==> config.mk <==
export PLATFORM = ihp-sg13g2
export DESIGN_NAME = spi_slave_ctrl
export DESIGN_NICKNAME = d
export VERILOG_FILES = /design/src/rtl/spi_pkg.sv /design/src/rtl/spi_input_sync.sv /design/src/rtl/spi_slave_ctrl.sv
export SDC_FILE = /design/constraint.sdc
export NUM_CORES = 1
export LEC_CHECK = 0
export BUFFER_PORTS_ARGS = -buffer_cell sg13g2_buf_2
export CAP_MARGIN = 5
export CORE_AREA = 18 18 102 105
export CTS_CLUSTER_SIZE = 5
export DETAILED_ROUTE_END_ITERATION = 8
export DIE_AREA = 0 0 120 123
export PLACE_DENSITY = 0.85
export SYNTH_ARGS = -nofsm -noshare
export SYNTH_HDL_FRONTEND = slang
export SYNTH_HIERARCHICAL = 1
export SYNTH_SLANG_ARGS = --single-unit
==> constraint.sdc <==
create_clock -name clk -period 1.15 [get_ports clk]
set_input_delay 0.1725 -clock clk [delete_from_list [all_inputs] [get_ports clk]]
set_output_delay 0.1725 -clock clk [all_outputs]
set_load 0.03 [all_outputs]
==> src/rtl/spi_pkg.sv <==
// Shared definitions for the SPI slave front end: FSM state encoding,
// R/W polarity of the command frame and default field widths.
package spi_pkg;

  localparam int ADDR_W_DEF = 7;
  localparam int DATA_W_DEF = 8;

  localparam logic RW_READ = 1'b1;

  typedef enum logic [2:0] {
    IDLE         = 3'd0,
    GET_CMD      = 3'd1,
    READ_LOAD    = 3'd2,
    READ_SHIFT   = 3'd3,
    WRITE_GET    = 3'd4,
    WRITE_COMMIT = 3'd5,
    DONE         = 3'd6
  } state_e;

endpackage

==> src/rtl/spi_input_sync.sv <==
// Two-flop synchronizer plus a previous-value flop per pin, giving the
// synchronized level and single-cycle rise/fall detects in the clk domain.
module spi_input_sync #(
  parameter int             W       = 3,
  parameter logic [W-1:0]   RST_VAL = '0
) (
  input  logic         clk,
  input  logic         rst_n,
  input  logic [W-1:0] pin_i,
  output logic [W-1:0] sync_o,
  output logic [W-1:0] rise_o,
  output logic [W-1:0] fall_o
);

  logic [W-1:0] meta_q;
  logic [W-1:0] sync_q;
  logic [W-1:0] prev_q;

  always_ff @(posedge clk or negedge rst_n) begin
    if (!rst_n) begin
      meta_q <= RST_VAL;
      sync_q <= RST_VAL;
      prev_q <= RST_VAL;
    end else begin
      meta_q <= pin_i;
      sync_q <= meta_q;
      prev_q <= sync_q;
    end
  end

  assign sync_o = sync_q;
  assign rise_o = sync_q & ~prev_q;
  assign fall_o = ~sync_q & prev_q;

endmodule

==> src/rtl/spi_slave_ctrl.sv <==
// SPI slave front end: shifts in the command frame, strobes the address
// latch, then either shifts read data out on MISO or commits one write.
//
// state        | meaning
// IDLE         | waiting for chip select
// GET_CMD      | shifting in address + R/W; holds one extra cycle for addr_le
// READ_LOAD    | capturing rdata into the shift register
// READ_SHIFT   | presenting one bit per SCLK fall on MISO
// WRITE_GET    | shifting in the write data byte
// WRITE_COMMIT | issuing the memory write strobe
// DONE         | frame complete, ignoring SCLK until CS deasserts
module spi_slave_ctrl
  import spi_pkg::*;
#(
  parameter int ADDR_W = ADDR_W_DEF,
  parameter int DATA_W = DATA_W_DEF
) (
  input  logic              clk,
  input  logic              rst_n,
  input  logic              sclk_pin,
  input  logic              cs_n_pin,
  input  logic              mosi_pin,
  input  logic [DATA_W-1:0] rdata,
  output logic [ADDR_W-1:0] addr,
  output logic              addr_le,
  output logic [DATA_W-1:0] wdata,
  output logic              dm_we,
  output logic              miso_d,
  output logic              miso_ce,
  output logic              miso_oe
);

  logic [2:0] pin_sync;
  logic [2:0] pin_rise;
  logic [2:0] pin_fall;
  logic       unused_edges;

  // bus order {mosi, cs_n, sclk}; cs_n resets to the inactive level
  spi_input_sync #(
    .W       (3),
    .RST_VAL (3'b010)
  ) u_sync (
    .clk    (clk),
    .rst_n  (rst_n),
    .pin_i  ({mosi_pin, cs_n_pin, sclk_pin}),
    .sync_o (pin_sync),
    .rise_o (pin_rise),
    .fall_o (pin_fall)
  );

  logic sclk_rise;
  logic sclk_fall;
  logic cs_active;
  logic mosi_sync;

  assign sclk_rise    = pin_rise[0];
  assign sclk_fall    = pin_fall[0];
  assign cs_active    = ~pin_sync[1];
  assign mosi_sync    = pin_sync[2];
  assign unused_edges = ^{pin_rise[2:1], pin_fall[2:1]};

  state_e            state_q, state_d;
  logic [2:0]        cnt_q, cnt_d;
  logic [DATA_W-1:0] shift_q, shift_d;
  logic [DATA_W-1:0] shift_in;
  logic [ADDR_W-1:0] addr_q, addr_d;
  logic [DATA_W-1:0] wdata_q, wdata_d;
  logic              addr_le_q, addr_le_d;
  logic              dm_we_q, dm_we_d;
  logic              miso_d_q, miso_d_d;
  logic              miso_ce_q, miso_ce_d;
  logic              miso_oe_q, miso_oe_d;

  assign shift_in = {shift_q[DATA_W-2:0], mosi_sync};

  always_comb begin
    state_d   = state_q;
    cnt_d     = cnt_q;
    shift_d   = shift_q;
    addr_d    = addr_q;
    wdata_d   = wdata_q;
    addr_le_d = 1'b0;
    dm_we_d   = 1'b0;
    miso_d_d  = miso_d_q;
    miso_ce_d = 1'b0;
    miso_oe_d = 1'b0;

    // CS release wins over everything, including a frame-completing edge
    if (!cs_active) begin
      state_d = IDLE;
    end else begin
      case (state_q)
        IDLE: begin
          state_d = GET_CMD;
          cnt_d   = 3'd0;
        end
        GET_CMD: begin
          // addr_le is high this cycle; shift_q[0] still holds the R/W bit
          if (addr_le_q) begin
            state_d = (shift_q[0] == RW_READ) ? READ_LOAD : WRITE_GET;
            cnt_d   = 3'd0;
          end else if (sclk_rise) begin
            shift_d = shift_in;
            cnt_d   = cnt_q + 3'd1;
            if (cnt_q == 3'd7) begin
              addr_le_d = 1'b1;
              addr_d    = shift_in[ADDR_W:1];
            end
          end
        end
        READ_LOAD: begin
          shift_d = rdata;
          cnt_d   = 3'd0;
          state_d = READ_SHIFT;
        end
        READ_SHIFT: begin
          // registered oe stays up through the cycle carrying the last miso_ce
          miso_oe_d = 1'b1;
          if (sclk_fall) begin
            miso_d_d  = shift_q[DATA_W-1];
            miso_ce_d = 1'b1;
            shift_d   = shift_q << 1;
            cnt_d     = cnt_q + 3'd1;
            if (cnt_q == 3'd7) state_d = DONE;
          end
        end
        WRITE_GET: begin
          if (sclk_rise) begin
            shift_d = shift_in;
            cnt_d   = cnt_q + 3'd1;
            if (cnt_q == 3'd7) begin
              wdata_d = shift_in;
              state_d = WRITE_COMMIT;
            end
          end
        end
        WRITE_COMMIT: begin
          dm_we_d = 1'b1;
          state_d = DONE;
        end
        DONE: begin
          state_d = DONE;
        end
        default: begin
          state_d = IDLE;
        end
      endcase
    end
  end

  always_ff @(posedge clk or negedge rst_n) begin
    if (!rst_n) begin
      state_q   <= IDLE;
      cnt_q     <= 3'd0;
      shift_q   <= '0;
      addr_q    <= '0;
      wdata_q   <= '0;
      addr_le_q <= 1'b0;
      dm_we_q   <= 1'b0;
      miso_d_q  <= 1'b0;
      miso_ce_q <= 1'b0;
      miso_oe_q <= 1'b0;
    end else begin
      state_q   <= state_d;
      cnt_q     <= cnt_d;
      shift_q   <= shift_d;
      addr_q    <= addr_d;
      wdata_q   <= wdata_d;
      addr_le_q <= addr_le_d;
      dm_we_q   <= dm_we_d;
      miso_d_q  <= miso_d_d;
      miso_ce_q <= miso_ce_d;
      miso_oe_q <= miso_oe_d;
    end
  end

  assign addr    = addr_q;
  assign addr_le = addr_le_q;
  assign wdata   = wdata_q;
  assign dm_we   = dm_we_q;
  assign miso_d  = miso_d_q;
  assign miso_ce = miso_ce_q;
  assign miso_oe = miso_oe_q;

endmodule

== Word level (Yosys, flattened, before mapping) ==
Cells that the tools add are included.

* Bitwise operators: 6
* Reductions and logical operators: 11
* Mux-type cells: 28
* Add/sub/neg operators: 1
* Equality and inequality tests: 14

{| class="wikitable"
|+ Operator list
! operator !! number
|-
| one-hot mux 8 bit (4 select lines) || 1
|-
| two-way mux 3 bit || 10
|-
| two-way mux 8 bit || 3
|-
| one-hot mux 3 bit (6 select lines) || 1
|-
| != test 3 x 2 -> 1 bit, second input constant || 5
|-
| == test 3 bit, second input constant || 4
|-
| two-way mux 1 bit || 12
|-
| one-hot mux 3 bit (4 select lines) || 1
|-
| AND reduction 5 bit || 2
|-
| AND reduction 4 bit || 2
|-
| nonzero test 4 bit || 2
|-
| == test 3 x 2 -> 1 bit, second input constant || 2
|-
| AND reduction 3 bit || 2
|-
| != test 2 bit, second input constant || 2
|-
| inverter 1 bit || 4
|-
| OR reduction 2 bit || 2
|-
| adder 3 x 1 -> 3 bit, second input constant || 1
|-
| == test 3 x 1 -> 1 bit, second input constant || 1
|-
| zero test 3 bit || 1
|-
| AND 1 bit || 2
|}

* Register bits: 41
* Logic and storage cells: 73
* Bits of input ports: 13
* Output and inout bits: 20

== Logic depth before layout (Yosys ltp) ==
Gate-level depths: netlist of run 1.

* Depth after elaboration: 6
* Mapped depth: 7
* Depth with buffers taken out: 6

== Cells and area by module ==
Netlist of run 1, hierarchy kept.

{| class="wikitable"
|+ By module, submodules not included
! module !! instances !! area an instance (um^2) !! sequential area each (um^2) !! cells each
|-
| spi_slave_ctrl || 1 || 2895.7 || 1665.6 || 138
|-
| spi_input_sync || 1 || 513.5 || 440.9 || 17
|}

== Least setup slack after synthesis of run 1 ==
OpenSTA, ideal clock, no wires.

* Path type: register -> register
* Start: register u_sync.sync_q[0] (netlist: u_sync/sync_o[0])
* End: register wdata_q[0] (netlist: wdata[0])
* Period minus slack after synthesis: 1.101 ns
* Setup time: 0.122 ns
* Buffers on the path: 0
* Setup slack: 0.049 ns
* Cell stages (with the launch flop): 5
* Arrival time: 0.979 ns
* Required time: 1.028 ns
* Cells stage by stage: dfrbpq_1 > nor2b_1 > nand3b_1 > nor3_2 > mux2_1

* Longest elaborated chain between the ends: 2

{| class="wikitable"
|+ RTL lines
! element !! line !! text
|-
| start, declared || spi_input_sync.sv:16 || <nowiki>logic [W-1:0] sync_q;</nowiki>
|-
| start signal, assigned || spi_input_sync.sv:26 || <nowiki>sync_q <= meta_q;</nowiki>
|-
| AND 1 bit || spi_input_sync.sv:32 || <nowiki>assign rise_o = sync_q & ~prev_q;</nowiki>
|-
| via pin_rise[0] || spi_slave_ctrl.sv:34 || <nowiki>logic [2:0] pin_rise;</nowiki>
|-
| AND reduction 4 bit (no line) || - ||
|-
| end signal, assigned || spi_slave_ctrl.sv:168 || <nowiki>wdata_q <= wdata_d;</nowiki>
|-
| end, declared || spi_slave_ctrl.sv:67 || <nowiki>logic [DATA_W-1:0] wdata_q, wdata_d;</nowiki>
|}

The timed path passes the listed nets, and every way through them passes these cells.
A chain may end at the register's enable or synchronous reset.

== Worst setup path in the final report of run 1 ==
* Start: register state_q[1]
* End: register cnt_q[2]

* Longest elaborated chain between the ends: 4
* Elaborated cells between the ends (all ways): 10
* Classes of those cells: eq/ne (5); mux (1); reduce/logical (4)

{| class="wikitable"
|+ RTL lines
! element !! line !! text
|-
| start, declared || spi_slave_ctrl.sv:62 || <nowiki>state_e state_q, state_d;</nowiki>
|-
| start signal, assigned || spi_slave_ctrl.sv:164 || <nowiki>state_q <= state_d;</nowiki>
|-
| == test 3 x 2 -> 1 bit / zero test 3 bit (equally long branches) || spi_slave_ctrl.sv:92 || <nowiki>case (state_q)</nowiki>
|-
| OR reduction 2 bit (no line) || - ||
|-
| nonzero test 4 bit (no line) || - ||
|-
| AND reduction 3 bit (no line) || - ||
|-
| end signal, assigned || spi_slave_ctrl.sv:165 || <nowiki>cnt_q <= cnt_d;</nowiki>
|-
| end, declared || spi_slave_ctrl.sv:63 || <nowiki>logic [2:0] cnt_q, cnt_d;</nowiki>
|}

Several ways; a longest one is shown, not always the timed one.

==> results of run 1 <==
-- worst paths after layout --
kind / end / slack, ns / cells past startpoint
worst max-delay path: cnt_q[2] / 0.08 / 5
max in group asynchronous: u_sync/meta_q[1] / 0.66 / 3
min in group asynchronous: addr[2] / 0.18 / 1
worst max register to register: cnt_q[2] / 0.08 / 5
worst min-delay path: u_sync/meta_q[2] / 0.03 / 1
worst min register to register: u_sync/sync_o[1] / 0.20 / 0
-- metal layers --
| layer | GRT usage | vias to the layer above | share of wire |
|---|---|---|---|
| Metal2 | 0.1370 | 577 | 0.54 |
| Metal4 | 0 | 0 | 0.018 |
| Metal1 | - | 682 | - |
| Metal5 | 0 | - | 0 |
| Metal3 | 0.07868 | 16 | 0.44 |
-- layout make-up --
class | instances | area, um^2
Sequential cell | 41 | 2012
Clock buffer | 9 | 130.6
Timing Repair Buffer | 55 | 511.7
Multi-Input combinational cell | 94 | 1165
Fill cell | 370 | 3039
Clock inverter | 7 | 38.10
Inverter | 9 | 48.99
-- sequential cells by signal, indices dropped and copies added (netlist names), 3 cells and up --
register,flops
cnt_q,3
state_q,3
wdata,8
u_sync/meta_q,3
addr,7
shift_q,8
u_sync/sync_o,3
-- placed cells by master, fill, tap and decap left out, drive strengths merged --
cell type   n
nand4       1
a21o        1
dfrbpq     41
buf        64
inv        16
o21ai      12
nor3        3
nor2        8
a22oi       3
nand3       1
nor2b       5
and3        1
nand2b      4
a221oi      2
nand3b      2
and2        3
mux2       32
nand2       8
a21oi       8
-- what timing repair did --
| action | in CTS | in global routing |
|---|---|---|
| resized for setup | 0 | 10 |
| setup endpoints to repair | 0 | 26 |
| setup buffers | 0 | 3 |
-- metrics by stage --
| step | worst slack [ns] | util | std cells | hold slack (ns) | setup TNS (ns) |
|---|---|---|---|---|---|
| floorplan | 0.04899 | - | 149 | 0.1836 | 0 |
| CTS | 0.01525 | 0.5520 | 212 | 0.03061 | 0 |
| global placement | 0.03654 | 0.5277 | 196 | 0.1850 | 0 |
| global route | -0.005700 | 0.5624 | 215 | 0.008406 | -0.005700 |
| finish | 0.08399 | 0.5624 | 215 | 0.03438 | 0 |
| detailed placement | 0.01853 | 0.5277 | 196 | 0.1894 | 0 |
-- worst max-delay path, stage by stage (launching register included) --
cell and delay [ns]:
dfrbpq_1 0.28, nor2b_2 0.18, o21ai_1 0.10, a221oi_1 0.19, nand3_1 0.12, a22oi_1 0.08
-- power by group through the flow --
stage	clock network [W]	logic (W)	registers, W
final	0.000631	0.000444	0.00226
after CTS	0.000641	0.000421	0.00225
after global placement	0	0.000409	0.00227
after floorplan	0	0.000325	0.00224
after detailed placement	0	0.000418	0.00228
after global routing	0.000701	0.000486	0.00227
==> out/metrics.yaml, run 1 <==
status:
  status: "finished, final reports clean"
synth:
  syn_area_mm2: 0.003268
  syn_nets: 162
  yosysWarnings: 4
  syn_inst: 149
  avgSynthCellArea_um2: 21.93
clock_tree:
  insertion_delay_ns: 0.22
  cts_tree: "done"
  htreeDepth: 3
  cts_hold_buf: 0
  cts_buffer_depth: 2
  cts.sinks: 41
  cts_buffers: 9
  clock-root-buffer: "buf_4"
  path_clk_slew_ns: 0.04
routing:
  via_count: 1275
  metal2_length_um: 2943
  wl_metal3_um: 2386
  drtPass1Iterations: 4
  wl_um: 5426
  drc: 0
  ant_nets: 0
  drtIter0Drc: 93
  dr_wl_metal4_um: 96
  via_per_inst: 5.930
  wl_per_cell_um: 25.24
worst_setup_path:
  critPathArrivalTime_ns: 1.16
  endpoint_kind: "flop"
  cp.required_ns: 1.25
  r2r-start: "state_q[1]"
  crit_start: "state_q[1]"
  worst_setup_path_start_kind: "flop"
  crit_fanout: 8
  crit_type: "flop to flop"
global_route:
  grt_util_all_layers: 0.05246
  grt_pass1_vias: 1348
  antenna_found_initial: 0
  grt_max_degree: 9
  overflow: 0
  grt_pass1_wl_um: 8438
pwr:
  switching_power_w: 0.0006406
  clockPowerShare: 0.189
  total_power_w: 0.003334
  peakVddDrop_uv: 7044
  p_seq_frac: 0.678
  combPwrFrac: 0.133
  cellInternalPower_w: 0.002693
  p_per_area_mw_per_mm2: 853.4
  p_leak_nw: 213.6
  switching_share: 0.1922
timing:
  drv_slew: 0
  fin_crit_ns: 1.066
  clock-skew-final_ns: 0.004060
  hold_violations: 0
  drv_fanout: 0
  setup_viol: 0
  tightest_slew_ns: 0.2310
  max-slew-margin-rel: 0.9079
  fin_crit_sh: 0.9270
  fmax_mhz: 938.1
  grt_setup_unrepaired: "true"
finish:
  diodes: 0
  drive_above_1_share: 0.2651
  design_area_mm2: 0.003906
  nets: 223
  area_delta_synth_final_pct: 19.54
floorplan:
  start_util: 0.4705
  die_area_mm2: 0.01476
  tapCellCount: 0
  fp-row-count: 22
  io_pins: 33
  core_mm2: 0.006946
  die_y_um: 123
  die_width_um: 120
placed_design:
  post-dp-hpwl_um: 4011
  gp_congestion: 0.4869
  place_area_mm2: 0.003665
  io_buffers: 32
hold_path:
  hold_start: "mosi_pin"
  worstHoldPathType: "input port to flop"
flow_run:
  cap_violations: 0
Note: power is estimated with default switching activity, not from simulation.
==> run 2: changes to the inputs <==
- CELL_PAD_IN_SITES_DETAIL_PLACEMENT: default -> 1
- CELL_PAD_IN_SITES_GLOBAL_PLACEMENT: default -> 1
- CORE_AREA: 18 18 102 105 -> 18 18 110 113
- DIE_AREA: 0 0 120 123 -> 0 0 128 131
==> out/metrics.yaml, run 2 (synthesis results as in run 1) <==
status:
  status: "finished, final reports clean"
timing:
  clock-skew-final_ns: 0.005826  # +0.001766 ns
  drv_slew: 0  # unchanged
  fmax_mhz: 896.7  # -4.4%
  setup_viol: 0  # unchanged
  fin_crit_ns: 1.115  # +0.04924 ns
  max-slew-margin-rel: 0.9130  # +0.005128
  hold_violations: 0  # unchanged
  fin_crit_sh: 0.9698  # +0.04282
  drv_fanout: 0  # unchanged
  tightest_slew_ns: 0.2181  # -0.01286 ns
  hold_ws_ns: 0.02836  # -0.006022 ns
finish:
  regArea_mm2: 0.002016  # +0.18%
  fin_cells: 218  # +1.4%
  area_delta_synth_final_pct: 20.49
  fill_cells: 555  # +50%
  multiInputGateArea_mm2: 0.001167  # +0.16%
  diodes: 0  # unchanged
  drive_above_1_share: 0.2661  # +0.0009388
  final_common_cell: "dfrbpq_1"
  final_util: 0.4734  # -0.08905
  design_area_mm2: 0.003937  # +0.79%
  mostFrequentLayoutCells: "37 x dfrbpq_1, 34 x buf_2, 31 x mux2_1, 19 x buf_1, 16 x inv_1"
  nets: 226  # +1.3%
floorplan:
  die_area_mm2: 0.01677  # +14%
  start_util: 0.3929  # -0.07759
  tapCellCount: 0  # unchanged
  die_width_um: 128  # +6.7%
  io_pins: 33  # unchanged
  die_y_um: 131  # +6.5%
  fp-row-count: 24  # +9.1%
  core_mm2: 0.008317  # +20%
flow_run:
  cap_violations: 0  # unchanged
worst_setup_path:
  cp.required_ns: 1.26  # about the same
  worst_setup_path_start_kind: "flop"
  crit_type: "flop to flop"
  critPathArrivalTime_ns: 1.23  # +0.07 ns
  crit_fanout: 6  # -2
  endpoint_kind: "flop"
clock_tree:
  path_clk_slew_ns: 0.04  # about the same
  cts_tree: "done"
  insertion_delay_ns: 0.23  # about the same
  cts_buffer_depth: 2  # unchanged
  cts.sinks: 41  # unchanged
  htreeDepth: 3  # unchanged
  cts_buffers: 9  # unchanged
  clock-root-buffer: "buf_4"
routing:
  drtIter0Drc: 72  # -23%
  wl_per_cell_um: 27.56  # +9.2%
  drc: 0  # unchanged
  dr_wl_metal4_um: 76  # -21%
  wl_metal3_um: 2665  # +12%
  via_count: 1323  # +3.8%
  ant_nets: 0  # unchanged
  via_per_inst: 6.069  # +2.3%
  drtPass1Iterations: 4  # unchanged
  wl_um: 6008  # +11%
  metal2_length_um: 3266  # +11%
global_route:
  grt_max_degree: 9  # unchanged
  overflow: 0  # unchanged
  grt_pass1_wl_um: 9525  # +13%
  antenna_found_initial: 0  # unchanged
  grt_util_all_layers: 0.05250  # about the same
  grt_pass1_vias: 1459  # +8.2%
placed_design:
  io_buffers: 32  # unchanged
  gp_congestion: 0.4821  # -0.99%
  post-dp-hpwl_um: 4466  # +11%
  dp.cells: 200  # +2.0%
  place_area_mm2: 0.003703  # +1.0%
hold_path:
  worstHoldPathType: "input port to flop"
pwr:
  p_leak_nw: 275.2  # +29%
  p_per_area_mw_per_mm2: 853.5  # about the same
  peakVddDrop_uv: 6370  # -9.6%
run 2: path summary, 6_finish.rpt:
check	startpoint	endpoint	slack [ns]	cells after the start
worst max-delay path	u_sync/sync_o[0]	addr[2]	0.03	6
worst min-delay path	mosi_pin	u_sync/meta_q[2]	0.03	1
max in group asynchronous	rst_n	state_q[2]	0.66	3
min in group asynchronous	rst_n	shift_q[6]	0.18	1
worst max register to register	u_sync/sync_o[0]	addr[2]	0.03	6
worst min register to register	u_sync/meta_q[0]	u_sync/sync_o[0]	0.20	0
run 2: critical path, cell delays in order, from the launching register on:
cell and delay, ns:
dfrbpq_2 0.19, nor2b_2 0.11, buf_1 0.10, nand3b_1 0.15, nand3b_1 0.17, buf_4 0.13
mux2_1 0.14
run 2: routing by layer:
metal   share of wire  GRT usage  vias to the layer above
Metal1              -          -                      684
Metal2           0.54     0.1272                      627
Metal3           0.44    0.08651                       12
Metal4          0.013          0                        0
Metal5              0          0                        -
run 2: final cells by class:
cell class | count | share of cell area
Clock buffer | 9 | 0.03318
Clock inverter | 7 | 0.009677
Inverter | 9 | 0.01244
Multi-Input combinational cell | 94 | 0.2963
Sequential cell | 41 | 0.5120
Timing Repair Buffer | 58 | 0.1364
run 2: timing repair:
| item | in CTS | in global routing |
|---|---|---|
| hold buffers | 0 | 0 |
| setup endpoints to repair | 9 | 17 |
| gates resized for setup | 3 | 8 |
| cloned | 0 | 0 |
| pin swaps | 0 | 3 |
| setup buffers | 0 | 2 |
run 2: per-stage QoR:
| stage | setup slack (ns) | power [W] | TNS, ns |
|---|---|---|---|
| CTS | 0.03174 | 0.003351 | 0 |
| finish | 0.03475 | 0.003361 | 0 |
| detailed placement | -0.02391 | 0.002718 | -0.03723 |
| global placement | -0.009552 | 0.002694 | -0.009552 |
| global route | -0.03558 | 0.003501 | -0.2222 |
| floorplan | 0.04899 | 0.002563 | 0 |
run 2: power by group:
| part | switching [W] | internal (W) |
|---|---|---|
| Combinational | 0.000213 | 0.000245 |
| Sequential | 0.000116 | 0.00215 |
| Clock | 0.000331 | 0.000305 |
| Total | 0.000660 | 0.00270 |
==> run 3: changes to the inputs <==
- CAP_MARGIN: 5 -> default
- CORE_AREA: 18 18 110 113 -> 18 18 102 105
- CTS_BUF_LIST: default -> sg13g2_buf_16
- DIE_AREA: 0 0 128 131 -> 0 0 120 123
- PLACE_DENSITY: 0.85 -> 0.95
- clock period: 1.15 -> 1.4 ns (I/O delays scaled with it)
==> out/metrics.yaml, run 3 (synthesis results as in run 1) <==
floorplan:
  core_mm2: 0.006946  # -16%
  die_width_um: 120  # -6.3%
  tapCellCount: 0  # unchanged
  die_y_um: 123  # -6.1%
  fp-row-count: 22  # -8.3%
  die_area_mm2: 0.01476  # -12%
  io_pins: 33  # unchanged
  start_util: 0.4705  # +0.07759
pwr:
  switching_share: 0.1880  # -0.008374
  combPwrFrac: 0.100  # -0.036
  p_seq_frac: 0.525  # -0.149
  switching_power_w: 0.0006715  # +1.7%
  cellInternalPower_w: 0.002899  # +7.4%
  peakVddDrop_uv: 6693  # +5.1%
  clockPowerShare: 0.375  # +0.185
  p_per_area_mw_per_mm2: 874.0  # +2.4%
  p_leak_nw: 189.0  # -31%
  total_power_w: 0.003571  # +6.3%
clock_tree:
  cts_hold_buf: 0  # unchanged
  path_clk_slew_ns: 0.02  # -0.02 ns
  cts_buffer_depth: 2  # unchanged
  ctsResizeCount: 0  # -3
  cts_tree: "done"
  clock-root-buffer: "buf_16"
  insertion_delay_ns: 0.16  # -0.07 ns
  htreeDepth: 3  # unchanged
  cts.sinks: 41  # unchanged
  cts_buffers: 9  # unchanged
worst_setup_path:
  critPathArrivalTime_ns: 1.33  # +0.10 ns
  r2r-start: "u_sync/sync_o[0]"
  worst_setup_path_start_kind: "flop"
  crit_start: "u_sync/sync_o[0]"
  endpoint_kind: "flop"
  crit_type: "flop to flop"
  cp.required_ns: 1.44  # +0.18 ns
  crit_fanout: 8  # +2
finish:
  nets: 216  # -4.4%
  diodes: 0  # unchanged
  mostFrequentLayoutCells: "41 x dfrbpq_1, 37 x buf_2, 31 x mux2_1, 16 x inv_1, 12 x o21ai_1"
  drive_above_1_share: 0.2452  # -0.02086
  final_util: 0.5883  # +0.1149
  area_delta_synth_final_pct: 25.04
  fin_cells: 208  # -4.6%
  final_common_cell: "dfrbpq_1"
global_route:
  grt_pass1_wl_um: 10390  # +9.1%
  antenna_found_initial: 0  # unchanged
  overflow: 0  # unchanged
  grt_max_degree: 9  # unchanged
  grt_pass1_vias: 1380  # -5.4%
  grt_util_all_layers: 0.06582  # +0.01332
timing:
  hold_violations: 0  # unchanged
  max-slew-margin-rel: 0.8884  # -0.02460
  fin_crit_sh: 0.9209  # -0.04883
  fin_crit_ns: 1.289  # +0.1741 ns
  drv_slew: 0  # unchanged
  setup_viol: 0  # unchanged
  hold_ws_ns: 0.1400  # +0.1116 ns
  tightest_slew_ns: 0.2798  # +0.06169 ns
  grt_setup_unrepaired: "false"
  clock-skew-final_ns: 0.001679  # -0.004147 ns
  drv_fanout: 0  # unchanged
  tns_ns: 0  # unchanged
  fmax_mhz: 775.6  # -14%
routing:
  via_per_inst: 6.212  # +2.4%
  dr_wl_metal4_um: 94  # +24%
  ant_nets: 0  # unchanged
  drtIter0Drc: 122  # +69%
  drc: 0  # unchanged
  wl_metal3_um: 2495  # -6.4%
  drtPass1Iterations: 4  # unchanged
  via_count: 1292  # -2.3%
  wl_per_cell_um: 32.35  # +17%
  wl_um: 6728  # +12%
  metal2_length_um: 4138  # +27%
hold_path:
  hold_start: "mosi_pin"
  worstHoldPathType: "input port to flop"
flow_run:
  cap_violations: 0  # unchanged
status:
  status: "finished, final reports clean"
placed_design:
  io_buffers: 32  # unchanged
  gp_congestion: 0.4864  # +0.89%
  post-dp-hpwl_um: 4570  # +2.3%
  dp.cells: 191  # -4.5%
==> run 3: cell types whose count changed in the layout (fill, tap and decap cells not counted), moves of 3 or more <==
cell,previous run,this run
buf_4,12,1
buf_1,19,10
buf_16,0,9
dfrbpq_1,37,41
dfrbpq_2,4,0
buf_2,34,37
==> run 3: worst max-delay path, cell delays in order, from the launching register on <==
cell and delay [ns]:
dfrbpq_1 0.18, nor2b_1 0.17, buf_1 0.17, inv_1 0.08, a21oi_1 0.10, o21ai_1 0.08, buf_1 0.20, mux2_1 0.19
==> run 3: through the flow <==
stage               setup slack, ns  cell area, um^2
global placement             0.2132             3632
finish                       0.1107             4086
detailed placement           0.1710             3632
global route                0.01819             4086
floorplan                    0.2990             3268
CTS                          0.1153             4079
==> run 3: routing by layer <==
metal,GRT usage,vias up,share of wire
Metal1,-,667,-
Metal2,0.1875,599,0.62
Metal3,0.08630,26,0.37
Metal4,0,0,0.014
Metal5,0,-,0
==> run 3: what timing repair did <==
action	CTS	global route
endpoints found under the hold margin	0	0
endpoints found under the setup margin	0	1
setup buffers	0	1
==> run 3: final cells by class <==
cell class / count / area (um^2)
inverters: 9 / 48.99
clock inverters: 7 / 38.10
clock buffers: 9 / 408.2
multi-input cells: 94 / 1159
fillers: 420 / 2859
repair buffers: 48 / 422.8
flip-flops and latches: 41 / 2009
==> run 3: final timing paths <==
path                                         end  slack, ns  depth (start not counted)
worst max register to register        shift_q[3]       0.11                          7
worst min-delay path            u_sync/meta_q[2]       0.14                          1
worst min register to register  u_sync/sync_o[0]       0.19                          0
min in group asynchronous       u_sync/sync_o[1]       0.27                          1
max in group asynchronous                addr[5]       0.75                          3
worst max-delay path                  shift_q[3]       0.11                          7
==> run 3: power by group through the flow <==
stage	sequential (W)	clock, W	combinational (W)
floorplan	0.00184	0	0.000267
global placement	0.00188	0	0.000322
detailed placement	0.00189	0	0.000337
CTS	0.00188	0.00135	0.000353
global route	0.00190	0.00140	0.000389
finish	0.00188	0.00134	0.000355
